$ cat config.mk
export PLATFORM = asap7
export DESIGN_NAME = uart_tx_ser
export DESIGN_NICKNAME = d
export VERILOG_FILES = /design/src/rtl/yrv_uart_pkg.sv /design/src/rtl/uart_tx_fifo.sv /design/src/rtl/uart_tx_ser.sv
export SDC_FILE = /design/constraint.sdc
export NUM_CORES = 1
export LEC_CHECK = 0
export BUFFER_PORTS_ARGS = -buffer_cell BUFx2_ASAP7_75t_R
export CAP_MARGIN = 20
export CORE_ASPECT_RATIO = 0.8
export CORE_MARGIN = 2.5
export CORE_UTILIZATION = 28
export CORNER = TC
export CTS_CLUSTER_SIZE = 20
export DETAILED_ROUTE_END_ITERATION = 16
export HOLD_SLACK_MARGIN = 3.0
export SETUP_SLACK_MARGIN = 20.0
export SLEW_MARGIN = 20
export SYNTH_ARGS = -nofsm -noshare
export SYNTH_HDL_FRONTEND = slang
export SYNTH_SLANG_ARGS = --single-unit
$ cat constraint.sdc
# times in ps, capacitances in fF
create_clock -name clk -period 280 [get_ports clk]
set_input_delay 14 -clock clk [delete_from_list [all_inputs] [get_ports clk]]
set_output_delay 14 -clock clk [all_outputs]
set_load 5 [all_outputs]
$ cat src/rtl/yrv_uart_pkg.sv
`default_nettype none
// ============================================================================
// Package  : yrv_uart_pkg
// Purpose  : Shared UART frame constants and transmitter state encoding.
// Revision : 1.0 - initial release
// ============================================================================
package yrv_uart_pkg;

  localparam int DATA_BITS            = 8;
  localparam int DEFAULT_CLKS_PER_BIT = 80;

  typedef enum logic [1:0] {
    ST_IDLE  = 2'd0,
    ST_START = 2'd1,
    ST_DATA  = 2'd2,
    ST_STOP  = 2'd3
  } tx_state_t;

  // Width of a counter spanning 0..clks-1; never narrower than one bit.
  function automatic int baud_width(input int clks);
    return (clks < 2) ? 1 : $clog2(clks);
  endfunction

endpackage
`default_nettype wire

$ cat src/rtl/uart_tx_fifo.sv
`default_nettype none
// ============================================================================
// Module   : uart_tx_fifo
// Purpose  : Synchronous power-of-two FIFO with registered occupancy count.
// Revision : 1.0 - initial release
// ============================================================================
module uart_tx_fifo #(
  parameter int DEPTH = 4,
  parameter int WIDTH = 8
) (
  input  logic                     clk,
  input  logic                     reset,
  input  logic                     push_i,
  input  logic [WIDTH-1:0]         wdata_i,
  input  logic                     pop_i,
  output logic [WIDTH-1:0]         rdata_o,
  output logic                     full_o,
  output logic                     empty_o,
  output logic [$clog2(DEPTH):0]   count_o
);

  localparam int c_PTR_W = $clog2(DEPTH);
  localparam int c_CNT_W = c_PTR_W + 1;

  logic [WIDTH-1:0]   mem_q [DEPTH];
  logic [c_PTR_W-1:0] wptr_q;
  logic [c_PTR_W-1:0] rptr_q;
  logic [c_CNT_W-1:0] count_q;
  logic               w_push;
  logic               w_pop;

  assign full_o  = (count_q == c_CNT_W'(DEPTH));
  assign empty_o = (count_q == '0);
  assign count_o = count_q;
  assign rdata_o = mem_q[rptr_q];

  // Overflow and underflow requests are dropped so the contents stay intact.
  assign w_push = push_i & ~full_o;
  assign w_pop  = pop_i & ~empty_o;

  always_ff @(posedge clk) begin
    if (!reset && w_push) begin
      mem_q[wptr_q] <= wdata_i;
    end
  end

  always_ff @(posedge clk) begin
    if (reset) begin
      wptr_q  <= '0;
      rptr_q  <= '0;
      count_q <= '0;
    end else begin
      if (w_push) begin
        wptr_q <= wptr_q + c_PTR_W'(1);
      end
      if (w_pop) begin
        rptr_q <= rptr_q + c_PTR_W'(1);
      end
      case ({w_push, w_pop})
        2'b10:   count_q <= count_q + c_CNT_W'(1);
        2'b01:   count_q <= count_q - c_CNT_W'(1);
        default: count_q <= count_q;
      endcase
    end
  end

endmodule
`default_nettype wire

$ cat src/rtl/uart_tx_ser.sv
`default_nettype none
// ============================================================================
// Module   : uart_tx_ser
// Purpose  : FIFO-buffered 8N1 UART transmitter with registered serial output.
// Revision : 1.0 - initial release
// ============================================================================
module uart_tx_ser
  import yrv_uart_pkg::*;
#(
  parameter int CLKS_PER_BIT = DEFAULT_CLKS_PER_BIT,
  parameter int FIFO_DEPTH   = 4
) (
  input  logic                          clk,
  input  logic                          reset,
  input  logic [DATA_BITS-1:0]          tx_data,
  input  logic                          tx_valid,
  output logic                          tx_ready,
  output logic                          ser_txd,
  output logic                          busy,
  output logic                          tx_done,
  output logic [$clog2(FIFO_DEPTH):0]   fifo_count
);

  localparam int                  c_BAUD_W    = baud_width(CLKS_PER_BIT);
  localparam logic [c_BAUD_W-1:0] c_BAUD_LAST = c_BAUD_W'(CLKS_PER_BIT - 1);
  localparam int                  c_BIT_W     = $clog2(DATA_BITS);
  localparam logic [c_BIT_W-1:0]  c_BIT_LAST  = c_BIT_W'(DATA_BITS - 1);

  tx_state_t              state_q, state_d;
  logic [c_BAUD_W-1:0]    baud_q, baud_d;
  logic [c_BIT_W-1:0]     bit_q, bit_d;
  logic [DATA_BITS-1:0]   shreg_q, shreg_d;
  logic                   txd_q, txd_d;

  logic                   w_full;
  logic                   w_empty;
  logic                   w_push;
  logic                   w_pop;
  logic                   w_baud_last;
  logic [DATA_BITS-1:0]   w_head;
  logic [$clog2(FIFO_DEPTH):0] w_count;

  assign w_push = tx_valid & ~w_full & ~reset;

  uart_tx_fifo #(
    .DEPTH (FIFO_DEPTH),
    .WIDTH (DATA_BITS)
  ) u_fifo (
    .clk     (clk),
    .reset   (reset),
    .push_i  (w_push),
    .wdata_i (tx_data),
    .pop_i   (w_pop),
    .rdata_o (w_head),
    .full_o  (w_full),
    .empty_o (w_empty),
    .count_o (w_count)
  );

  assign w_baud_last = (baud_q == c_BAUD_LAST);

  always_comb begin
    state_d = state_q;
    baud_d  = baud_q;
    bit_d   = bit_q;
    shreg_d = shreg_q;
    w_pop   = 1'b0;
    case (state_q)
      ST_IDLE: begin
        if (!w_empty) begin
          w_pop   = 1'b1;
          shreg_d = w_head;
          baud_d  = '0;
          bit_d   = '0;
          state_d = ST_START;
        end
      end
      ST_START: begin
        if (w_baud_last) begin
          baud_d  = '0;
          state_d = ST_DATA;
        end else begin
          baud_d = baud_q + c_BAUD_W'(1);
        end
      end
      ST_DATA: begin
        if (w_baud_last) begin
          baud_d  = '0;
          shreg_d = shreg_q >> 1;
          if (bit_q == c_BIT_LAST) begin
            state_d = ST_STOP;
          end else begin
            bit_d = bit_q + c_BIT_W'(1);
          end
        end else begin
          baud_d = baud_q + c_BAUD_W'(1);
        end
      end
      ST_STOP: begin
        if (w_baud_last) begin
          baud_d = '0;
          // Chain straight into the next start bit so frames stay contiguous.
          if (!w_empty) begin
            w_pop   = 1'b1;
            shreg_d = w_head;
            bit_d   = '0;
            state_d = ST_START;
          end else begin
            state_d = ST_IDLE;
          end
        end else begin
          baud_d = baud_q + c_BAUD_W'(1);
        end
      end
      default: begin
        state_d = ST_IDLE;
      end
    endcase

    // Line level is decoded from the next state so the output flop lines up with it.
    case (state_d)
      ST_START: txd_d = 1'b0;
      ST_DATA:  txd_d = shreg_d[0];
      default:  txd_d = 1'b1;
    endcase
  end

  always_ff @(posedge clk) begin
    if (reset) begin
      state_q <= ST_IDLE;
      baud_q  <= '0;
      bit_q   <= '0;
      shreg_q <= '0;
      txd_q   <= 1'b1;
    end else begin
      state_q <= state_d;
      baud_q  <= baud_d;
      bit_q   <= bit_d;
      shreg_q <= shreg_d;
      txd_q   <= txd_d;
    end
  end

  assign ser_txd    = txd_q;
  assign tx_ready   = ~w_full;
  assign fifo_count = w_count;
  assign busy       = (state_q != ST_IDLE) || (w_count != '0);
  assign tx_done    = (state_q == ST_STOP) && w_baud_last && !reset;

endmodule
`default_nettype wire

## Word-level counts from Yosys, hierarchy flattened

Memory sizes are Yosys's and may differ from the RTL's. A register that Yosys moved wholly into a read port is not among the register bits.
Index checks and enable logic that the tools add are counted.
W data, S select, Z words.

| word-level totals | value |
|---|---|
| logic and storage cells | 79 |
| output and inout bits | 7 |
| RAM bits | 32 |
| bits of input ports | 11 |
| register bits after elaboration | 28 |
| memories | 1 |

| cells by class | value |
|---|---|
| add/sub/neg operators | 6 |
| eq/ne operators | 14 |
| reduce and logical (&&, ||, !) cells | 14 |
| mux-type cells | 28 |
| bitwise gates (word level) | 7 |

Memory list:

| memory | depth | bits a word | rd ports | clocked after memory_dff | write ports | RTL line | source |
|---|---|---|---|---|---|---|---|
| u_fifo.mem_q | 4 | 8 | 1 | 1 | 1 | uart_tx_fifo.sv:25 | `logic [WIDTH-1:0] mem_q [DEPTH];` |

Operators by type and width:

| cell | number |
|---|---|
| $mux W8 | 3 |
| $pmux W8 S3 | 1 |
| $mux W2 | 7 |
| $mux W7 | 2 |
| $pmux W7 S2 | 1 |
| $mux W3 | 4 |
| $pmux W3 S3 | 1 |
| $eq A2 B2 Y1 const B | 4 |
| $ne A2 B2 Y1 const B | 4 |
| $pmux W2 S4 | 1 |
| $add A7 B1 Y7 const B | 1 |
| $eq A7 B7 Y1 const B | 1 |
| $add A3 B1 Y3 const B | 2 |
| $eq A2 B1 Y1 const B | 3 |
| $eq A3 B3 Y1 const B | 2 |
| $pmux W3 S2 | 1 |
| $reduce_bool A3 Y1 | 2 |
| $mux W1 | 5 |
| $add A2 B1 Y2 const B | 2 |
| $and A1 B1 Y1 | 4 |
| $pmux W1 S2 | 2 |
| $reduce_and A4 Y1 | 1 |
| $reduce_bool A2 Y1 | 2 |
| $logic_and A1 B1 Y1 | 3 |
| other kinds (8) | 10 |

## Logic depth before layout (Yosys ltp)

Gate-level depths: netlist of run 1.

| depth | value |
|---|---|
| depth in word-level cells | 8 |
| mapped depth | 8 |
| depth with buffers taken out | 5 |

## Modules after synthesis

From an unflattened synthesis of run 1, not the netlist that was laid out.

| unflattened totals | value |
|---|---|
| cell total of the unflattened synthesis | 394 |
| area, all modules | 49.251 sq um |

By module, submodules not included:

| module | cells an instance | seq. area each (sq um) | times used | area each (sq um) |
|---|---|---|---|---|
| uart_tx_fifo | 237 | 11.956 | 1 | 29.218 |
| uart_tx_ser | 157 | 6.124 | 1 | 20.033 |

## Worst setup path after synthesis of run 1

OpenSTA, ideal clock, no wires.

| path | value |
|---|---|
| kind | flip-flop to flip-flop |
| from | register baud_q[0] |
| to | register with a tool-made name |
| path buffers | 1 |
| arrival | 277.2 ps |
| clock period less this slack | 294.5 ps |
| stages on the path, launching flop included | 7 |
| slack | -14.5 ps |
| setup time | 17.2 ps |
| required time | 262.8 ps |
| cell sequence | DFFHQNx1 OR4x1 OR5x1 AO21x1 BUFx6f XOR2x2 AND2x2 |

RTL lines:

| element | RTL line | source |
|---|---|---|
| from (decl) | uart_tx_ser.sv:30 | `logic [c_BAUD_W-1:0] baud_q, baud_d;` |
| from (signal assigned) | uart_tx_ser.sv:137 | `baud_q <= baud_d;` |

## Worst setup path in the final report of run 1

| path | value |
|---|---|
| from | register baud_q[1] |
| to | output port tx_done |

| on the way | value |
|---|---|
| longest elaborated chain between the ends | 3 |

RTL lines:

| element | RTL line | source |
|---|---|---|
| $eq A7 B7 Y1 | uart_tx_ser.sv:60 | `assign w_baud_last = (baud_q == c_BAUD_LAST);` |
| $logic_and A1 B1 Y1 (2 in a row) | uart_tx_ser.sv:148 | `assign tx_done = (state_q == ST_STOP) && w_baud_last && !reset;` |
| to (decl) | uart_tx_ser.sv:20 | `output logic tx_done,` |

No other way between the ends.

==> reports/results.txt, run 1 <==
Clock period minus worst slack: 295 ps
Vias post-DR: 3,358
RSZ-0062 raised after global routing: yes
Clk buf depth: 2
Port-buffer cells: 17
R2r worst-path depth: 8
Multi-input logic area: 25.4 µm²
Antenna-violating nets left: 0
WL/cell: 1.71 µm
H-tree levels: 3
CP max-delay cell: DFFHQNx1
Design Power: 1.17 mW
Yosys cell types: 34
Crit. End Element: output pin
First-iteration detailed-routing DRC count: 66
First-pass GRT wire length: 1450 µm
Final Slew Violations: 0
Detailed placer's ending HPWL: 620 µm
Arrival time worst endpoint: 281 ps
Final setup margin: -15.5 ps
DR DRC count: 0
Net total in the final layout: 447
CTS root buffer: BUFx4
Initial Util: 29.2%
Peak VDD IR: 4.33 mV
Compound-Gate Fraction of Synth Area: 24.5%
Status: finished, violations left
Max cap viols: 0
Vert. Die Dim: 16.5 µm
Worst slew pin tran: 92.4 ps
Total Routing Usage GR: 3.52%
Startpoint Class: flop
Register bit total from synthesis: 62
Non-Filler Instances: 522
CTS Buf Count: 9
Critical Path Fanout Max: 2
CP most frequent cell: BUFx3
Syn nets: 378
Synth-to-Final Area Change: 20.5%
XOR/XNOR Fraction of Synth Area: 2.46%
Largest family of logic cells by synthesized area: simple AND/OR/NAND/NOR gates
TritonCTS clock tree: built
Post-synthesis async set-or-reset flop share: 0%
Power per cell area: 21,000 mW/mm²
Reg area: 18.1 µm²
Sequential share of the synthesized area: 39.1%
Top-Level Pins: 18
Simple-Gate Fraction of Synth Area: 26.5%
Adder-cell area share of the yosys netlist: 0%
Setup Total Neg Slack: -82.0 ps
Main flop type after synthesis: DFFHQNx1
DIE AREA: 320 µm²
Setup Skew: 3.80 ps
Synth area leaders: DFFHQNx1 (39%), NAND2x1 (8.1%), AO21x1 (7.7%), OA211x2 (5.8%), NOR2x1 (5.1%)
Die width: 19.4 µm
WL final: 895 µm
Final Wtd Congestion: 0.522
CP Cell Sequence: OR4x1, BUFx3, OR3x2, OR3x1, INVx1, BUFx3
GR Overflow Total: 0
Worst Setup Path Type: reg -> out
Relative slew slack: 71.1%
Worst min path class: in -> reg
Most numerous cell in the Yosys netlist: DFFHQNx1
Floorplan row count: 41
Largest net degree at the start of global routing: 33
Fin. Hold Viols: 0
Fillers: 762
Fmax achieved: 3380 MHz
Sink Count: 62
Clock Latency Late Sink: 62 ps
Post-synth top cells: DFFHQNx1 (62), NAND2x1 (43), AO21x1 (41)
Diode count: 0
Required time of the worst setup path: 266 ps
Endpoints failing setup: 10
Yosys warns: 1
Period utilization: 106%
Vias in the first global route: 3,031
Reg clk slew, reported paths: 20 ps
Core area: 158 µm²
Layout cell share with drive strength beyond 1: 40.5%
Post-Synthesis Cells: 367
Post-Syn Area per Cell: 0.126 µm²
Synth top area share: 39.1%
Post-Syn Area: 46.3 µm²
Hold Path Stages: 4
Leak: 50.8 nW
Most area-hungry cell type in the Yosys netlist: DFFHQNx1
DRT Pass-1 Iters: 2
Placed Instances: 470
Vias per cell: 6.43
Violated checks: setup timing
Crit-path max cell delay: 56 ps
## registers in the layout, summed over array words and instances (netlist names), named ones only
name / count
u_fifo.wptr_q: 2
bit_q: 3
state_q: 2
u_fifo.count_o: 3
baud_q: 7
u_fifo.rptr_q: 2
shreg_q: 8
u_fifo.mem_q: 32
ser_txd: 1
## critical path, delay by kind of cell (launching register included)
family,cells,cell delay [ps]
buffers and inverters,3,55
DFF,1,56
and+or+nand+nor,3,108
## layer usage
| layer | vias up | wire length, µm | track usage (%) |
|---|---|---|---|
| M7 | - | 0 | 0 |
| M5 | 0 | 35 | 1.41 |
| M2 | 1825 | 391 | 8.02 |
| M4 | 25 | 53 | 1.17 |
| M3 | 124 | 414 | 6.61 |
| M1 | 1384 | - | - |
| M6 | 0 | 0 | 0 |
## report_power, final
group	leakage, nW	internal [mW]	switching, mW
clock	1.93	0.0925	0.0957
combinational	34.8	0.286	0.255
sequential	14.0	0.387	0.0571
total	50.8	0.766	0.407
## layout by cell type, fill, tap and decap left out, drive strengths merged, types with 2 or more instances in the layout
| master | count |
|---|---|
| BUF | 94 |
| DFFHQN | 62 |
| NAND2 | 44 |
| AO21 | 41 |
| INV | 36 |
| NOR2 | 27 |
| OA211 | 23 |
| OA21 | 18 |
| AND3 | 18 |
| OR3 | 14 |
| OAI21 | 12 |
| AND2 | 11 |
| OR2 | 6 |
| OR4 | 5 |
| XNOR2 | 5 |
| AO32 | 4 |
| AOI21 | 4 |
| NAND3 | 3 |
| AND4 | 3 |
| OR5 | 2 |
| XOR2 | 2 |
## stage by stage
| step | setup slack (ps) | hold slack, ps | area (µm²) | utilization, % |
|---|---|---|---|---|
| after global routing | -26.1 | 3.90 | 55.8 | 35.2 |
| after global placement | 0.907 | 44.4 | 50.5 | 31.9 |
| after floorplan | -9.98 | 21.2 | 46.5 | - |
| after detailed placement | -1.66 | 44.7 | 50.5 | 31.9 |
| final | -15.5 | 5.66 | 55.8 | 35.2 |
| after CTS | -18.0 | 3.63 | 55.0 | 34.7 |
## cells by family (layout without fill, tap and decap cells)
family                    after synthesis  count (layout)
AOI/OAI and AO/OA                     107             107
xor gates and xnor gates                7               7
DFF                                    62              62
buffers and inverters                  57             130
and+or+nand+nor                       134             134
## final timing paths
| kind | start | to | slack (ps) |
|---|---|---|---|
| max | baud_q[1]$_SDFFE_PP0P_ | tx_done | -15 |
| min | reset | baud_q[4]$_SDFFE_PP0P_ | 6 |
| max reg2reg | baud_q[1]$_SDFFE_PP0P_ | u_fifo.count_o[1]$_SDFFE_PP0P_ | -15 |
| min reg2reg | u_fifo.mem_q[0][7]$_DFFE_PP_ | u_fifo.mem_q[0][7]$_DFFE_PP_ | 53 |
## timing repair
action,CTS,global route
pin swaps,6,8
gates resized for setup,16,7
hold endpoints to repair,37,2
setup endpoints to repair,24,32
hold buffers,23,2
setup buffers,7,5
cloned,0,0
## area by class of cell
cell class,count,area share [%]
tap,82,4.29
sequential,62,32.4
inverter,34,2.80
timing repair buffer,81,12.2
clock inverter,2,0.314
clock buffer,13,2.56
multi-input combinational,248,45.5
(Power assumes the default switching activity.)
==> inputs of run 2 (changes only) <==
CELL_PAD_IN_SITES_DETAIL_PLACEMENT = 1   (was unset)
CELL_PAD_IN_SITES_GLOBAL_PLACEMENT = 1   (was unset)
PLACE_DENSITY_LB_ADDON = 0.1   (was unset)
==> reports/results.txt, run 2 (synthesis gave the netlist of run 1 again) <==
Arrival time worst endpoint: 283 ps
WL/cell: 1.97 µm
Worst min path class: in -> reg
M4 WL: 61 µm
Antenna-violating nets left: 0
Routed wl M3: 461 µm
Reg clk slew, reported paths: 22 ps
Fmax achieved: 3370 MHz
H-tree levels: 3
Vias in the first global route: 3,331
Final non-filler cell area: 57.5 µm²
Power per cell area: 21,400 mW/mm²
Worst slew pin tran: 97.7 ps
Critical Path Fanout Max: 2
DRT Pass-1 Iters: 2
Commonest non-fill, non-tap cells in the layout: DFFHQNx1 (62), BUFx3 (44), NAND2x1 (42)
Top-Level Pins: 18
Clk buf depth: 2
Endpoints failing setup: 14
First-iteration detailed-routing DRC count: 71
First-pass GRT wire length: 1680 µm
Worst Setup Path Type: reg -> out
WL final: 1060 µm
Vert. Die Dim: 16.5 µm
CTS root buffer: BUFx4
DIE AREA: 320 µm²
Final Wtd Congestion: 0.514
DR DRC count: 0
RSZ-0062 raised after global routing: yes
Fin. Hold Viols: 0
Required time of the worst setup path: 266 ps
Non-Filler Instances: 536
Initial Util: 29.2%
Final Slew Violations: 0
Die width: 19.4 µm
Top reg by flops: u_fifo.mem_q
GR Overflow Total: 0
Crit-path leading delay family: simple AND/OR/NAND/NOR gates
Core area: 158 µm²
Most common cell after layout, fill and taps aside: DFFHQNx1
TritonCTS clock tree: built
Clock period minus worst slack: 297 ps
Max reg flops: 32
Synth-to-Final Area Change: 24.3%
Detailed placer's ending HPWL: 715 µm
Crit path buf inv count: 3
Peak VDD IR: 4.25 mV
Period utilization: 106%
Design Power: 1.23 mW
Clock Latency Late Sink: 63 ps
Top flop regs: u_fifo.mem_q: 32 flops, shreg_q: 8 flops, baud_q: 7 flops
Vias post-DR: 3,402
Max cap viols: 0
Diode count: 0
Post-placement cell area: 51.6 µm²
Final setup margin: -16.8 ps
Status: finished, violations left
Layout cell share with drive strength beyond 1: 41.6%
Setup Skew: 3.36 ps
CP Cell Sequence: OR4x1, BUFx6f, OR3x2, OR3x1, INVx1, BUFx3
Crit. End Element: output pin
Largest net degree at the start of global routing: 33
Total Routing Usage GR: 4.21%
DRT M2 WL: 511 µm
Port-buffer cells: 17
Placed Instances: 478
CTS Buf Count: 9
Vias per cell: 6.35
Floorplan row count: 41
Net total in the final layout: 460
Crit-path max cell delay: 57 ps
CP max-delay cell: DFFHQNx1
Violated checks: setup timing
Startpoint Class: flop
Relative slew slack: 69.5%
Sink Count: 62
Leak: 54.6 nW
[run 2: worst paths after layout]
check	start	to	slack [ps]	depth (start not counted)
setup / recovery	baud_q[3]$_SDFFE_PP0P_	tx_done	-17	6
setup reg to reg	baud_q[3]$_SDFFE_PP0P_	u_fifo.count_o[2]$_SDFFE_PP0P_	-12	8
hold / removal	tx_data[3]	u_fifo.mem_q[2][3]$_DFFE_PP_	9	4
hold reg to reg	u_fifo.mem_q[0][7]$_DFFE_PP_	u_fifo.mem_q[0][7]$_DFFE_PP_	53	1
[run 2: area by class of cell]
class	count	area, µm²
fillers	956	101
flip-flops and latches	62	18.1
multi-input cells	248	25.3
clock inverters	1	0.0729
repair buffers	94	8.30
well taps	82	2.39
inverters	34	1.56
clock buffers	15	1.84
[run 2: stage by stage]
| stage | setup slack, ps | utilization [%] | hold WS, ps | TNS (ps) |
|---|---|---|---|---|
| after global routing | -29.8 | 36.3 | 5.53 | -281 |
| after floorplan | -9.98 | - | 21.2 | -87.6 |
| final | -16.8 | 36.3 | 9.33 | -150 |
| after CTS | -18.9 | 35.8 | 4.14 | -107 |
| after detailed placement | -6.72 | 32.6 | 45.0 | -7.36 |
| after global placement | -3.72 | 32.6 | 44.5 | -3.72 |
[run 2: power breakdown]
group | internal (mW) | leakage, nW | switching, mW
Clock | 0.120 | 2.41 | 0.0975
Sequential | 0.387 | 13.9 | 0.0553
Combinational | 0.308 | 38.2 | 0.264
Total | 0.815 | 54.6 | 0.417
[run 2: repair_timing]
action | in CTS | in global routing
setup endpoints to repair | 21 | 24
gates cloned | 0 | 0
pin swaps | 12 | 4
endpoints found under the hold margin | 37 | 1
hold buffers | 23 | 1
setup buffers | 11 | 7
resized for setup | 16 | 3
[run 2: tightest hold or removal path, cell delays in order]
cell	delay, ps
BUFx2	15
BUFx2	17
BUFx2	20
AO21x1	21
[run 2: metal layers]
layer	up-vias	share of wire (%)	track usage (%)
M5	0	2.1	1.15
M6	0	0	0
M7	-	0	0
M1	1410	-	-
M3	83	44	7.38
M2	1887	48	10.2
M4	22	5.8	1.93
==> inputs of run 3 (changes only) <==
==> constraint.sdc (replaced) <==
# times in ps, capacitances in fF
create_clock -name clk -period 280 [get_ports clk]
set_input_delay 42 -clock clk [delete_from_list [all_inputs] [get_ports clk]]
set_output_delay 42 -clock clk [all_outputs]
set_load 5 [all_outputs]
==> reports/results.txt, run 3 (synthesis gave the netlist of run 1 again) <==
Status: finished, violations left
Violated checks: setup timing
Vias in the first global route: 3,162
Startpoint Class: flop
Largest net degree at the start of global routing: 33
Final Wtd Congestion: 0.514
Peak VDD IR: 4.19 mV
Port-buffer cells: 17
Vias post-DR: 3,367
R2r worst-path depth: 7
Final setup margin: -42.9 ps
Most common cell after layout, fill and taps aside: DFFHQNx1
Top reg by flops: u_fifo.mem_q
Endpoints failing setup: 16
RSZ-0062 raised after global routing: yes
Clk buf depth: 2
Cell Int Power: 0.803 mW
Crit. End Element: output pin
Worst min path class: in -> reg
Setup Skew: 3.82 ps
Core area: 158 µm²
First-pass GRT wire length: 1630 µm
Reg clk slew, reported paths: 21 ps
GR Overflow Total: 0
Reg2reg start: baud_q[0]$_SDFFE_PP0P_
Top flop regs: u_fifo.mem_q: 32 flops, shreg_q: 8 flops, baud_q: 7 flops
Initial Util: 29.2%
Worst hold start: reset
Final Slew Violations: 0
Reg2reg end: shreg_q[5]$_SDFFE_PP0P_
H-tree levels: 3
Sequential share of power: 35.8%
Clock share of power: 14.6%
DR DRC count: 0
Detailed placer's ending HPWL: 712 µm
Net switching power: 0.427 mW
Pre-CTS setup slack: -2.10 ps
Top-Level Pins: 18
Switching share of power: 34.7%
DIE AREA: 320 µm²
Die width: 19.4 µm
Fin. Hold Viols: 0
Commonest non-fill, non-tap cells in the layout: DFFHQNx1 (62), BUFx3 (53), NAND2x1 (40), AO21x1 (40), INVx1 (30)
Power per cell area: 21,500 mW/mm²
Diode count: 0
First-iteration detailed-routing DRC count: 70
Design Power: 1.23 mW
Antenna-violating nets left: 0
Reg2Reg Setup Slack: -14 ps
Fillers: 953
Hold Path End: baud_q[1]$_SDFFE_PP0P_
WL/cell: 1.95 µm
Worst Setup Path Type: reg -> out
Worst slew pin tran: 97.1 ps
Vert. Die Dim: 16.5 µm
Period utilization: 115%
Critical Path Fanout Max: 2
Vias per cell: 6.35
Total Routing Usage GR: 4.12%
Net total in the final layout: 454
Gate power share: 49.6%
Max cap viols: 0
Synth-to-Final Area Change: 23.9%
Max reg flops: 32
TritonCTS clock tree: built
Fmax achieved: 3100 MHz
Sink Count: 62
Leak: 55.3 nW
Required time of the worst setup path: 238 ps
Hold Path Stages: 3
Floorplan row count: 41
Clock period minus worst slack: 323 ps
Arrival time worst endpoint: 281 ps
Clock Latency Late Sink: 63 ps
CTS root buffer: BUFx4
Relative slew slack: 69.7%
CTS Buf Count: 9
Worst setup startpoint: baud_q[0]$_SDFFE_PP0P_
Layout cell share with drive strength beyond 1: 41.3%
WL final: 1040 µm
DRT Pass-1 Iters: 2
==> run 3: per-stage QoR <==
stage / std cells / cell area (µm²) / util [%] / hold WS, ps / setup TNS, ps
after global placement: 478 / 51.6 / 32.5 / 53.2 / 0
after detailed placement: 478 / 51.6 / 32.5 / 53.6 / -6.24
after global routing: 530 / 57.3 / 36.2 / 15.0 / -310
after CTS: 520 / 56.1 / 35.4 / 15.4 / -167
after floorplan: 367 / 46.6 / - / 49.2 / -89.1
final: 530 / 57.3 / 36.2 / 17.8 / -174
==> run 3: layout make-up <==
class	count	area, µm²	share of cell area, %
clock buffers	13	1.30	2.26
clock inverters	3	0.219	0.381
inverters	34	1.57	2.75
multi-input cells	248	25.5	44.5
flip-flops and latches	62	18.1	31.5
well taps	82	2.39	4.17
repair buffers	88	8.28	14.4
==> run 3: worst max path at each step <==
stage / endpoint / depth (start not counted)
5_1_grt: tx_done / 6
3_5_place_dp: ser_txd$_SDFF_PP1_ / 7
3_3_place_gp: tx_done / 6
4_1_cts: tx_done / 6
6_report: tx_done / 6
2_1_floorplan: shreg_q[1]$_SDFFE_PP0P_ / 7
==> run 3: timing repair <==
item | CTS | global route
endpoints found under the setup margin | 20 | 35
hold endpoints to repair | 14 | 0
setup buffers | 18 | 10
gates resized for setup | 25 | 9
gates cloned | 0 | 0
pin swaps | 14 | 18
hold buffers | 8 | 0
==> run 3: power groups by stage <==
| stage | clock network [mW] | registers [mW] | logic, mW |
|---|---|---|---|
| after global routing | 0.195 | 0.445 | 0.645 |
| after detailed placement | 0 | 0.456 | 0.513 |
| final | 0.180 | 0.440 | 0.611 |
| after global placement | 0 | 0.457 | 0.512 |
| after CTS | 0.185 | 0.441 | 0.596 |
| after floorplan | 0 | 0.454 | 0.421 |
==> run 3: metal layers <==
| layer | routed length (µm) | global-route usage (%) |
|---|---|---|
| M5 | 17 | 0.955 |
| M4 | 57 | 2.06 |
| M2 | 494 | 10.0 |
| M6 | 0 | 0 |
| M3 | 467 | 7.14 |
| M7 | 0 | 0 |
==> run 3: critical path, stage by stage (launching register included) <==
cell and delay, ps:
DFFHQNx1 55, OR4x1 48, BUFx6f 22, OR3x1 31, OR3x1 33, INVx2 10, BUFx6f 18
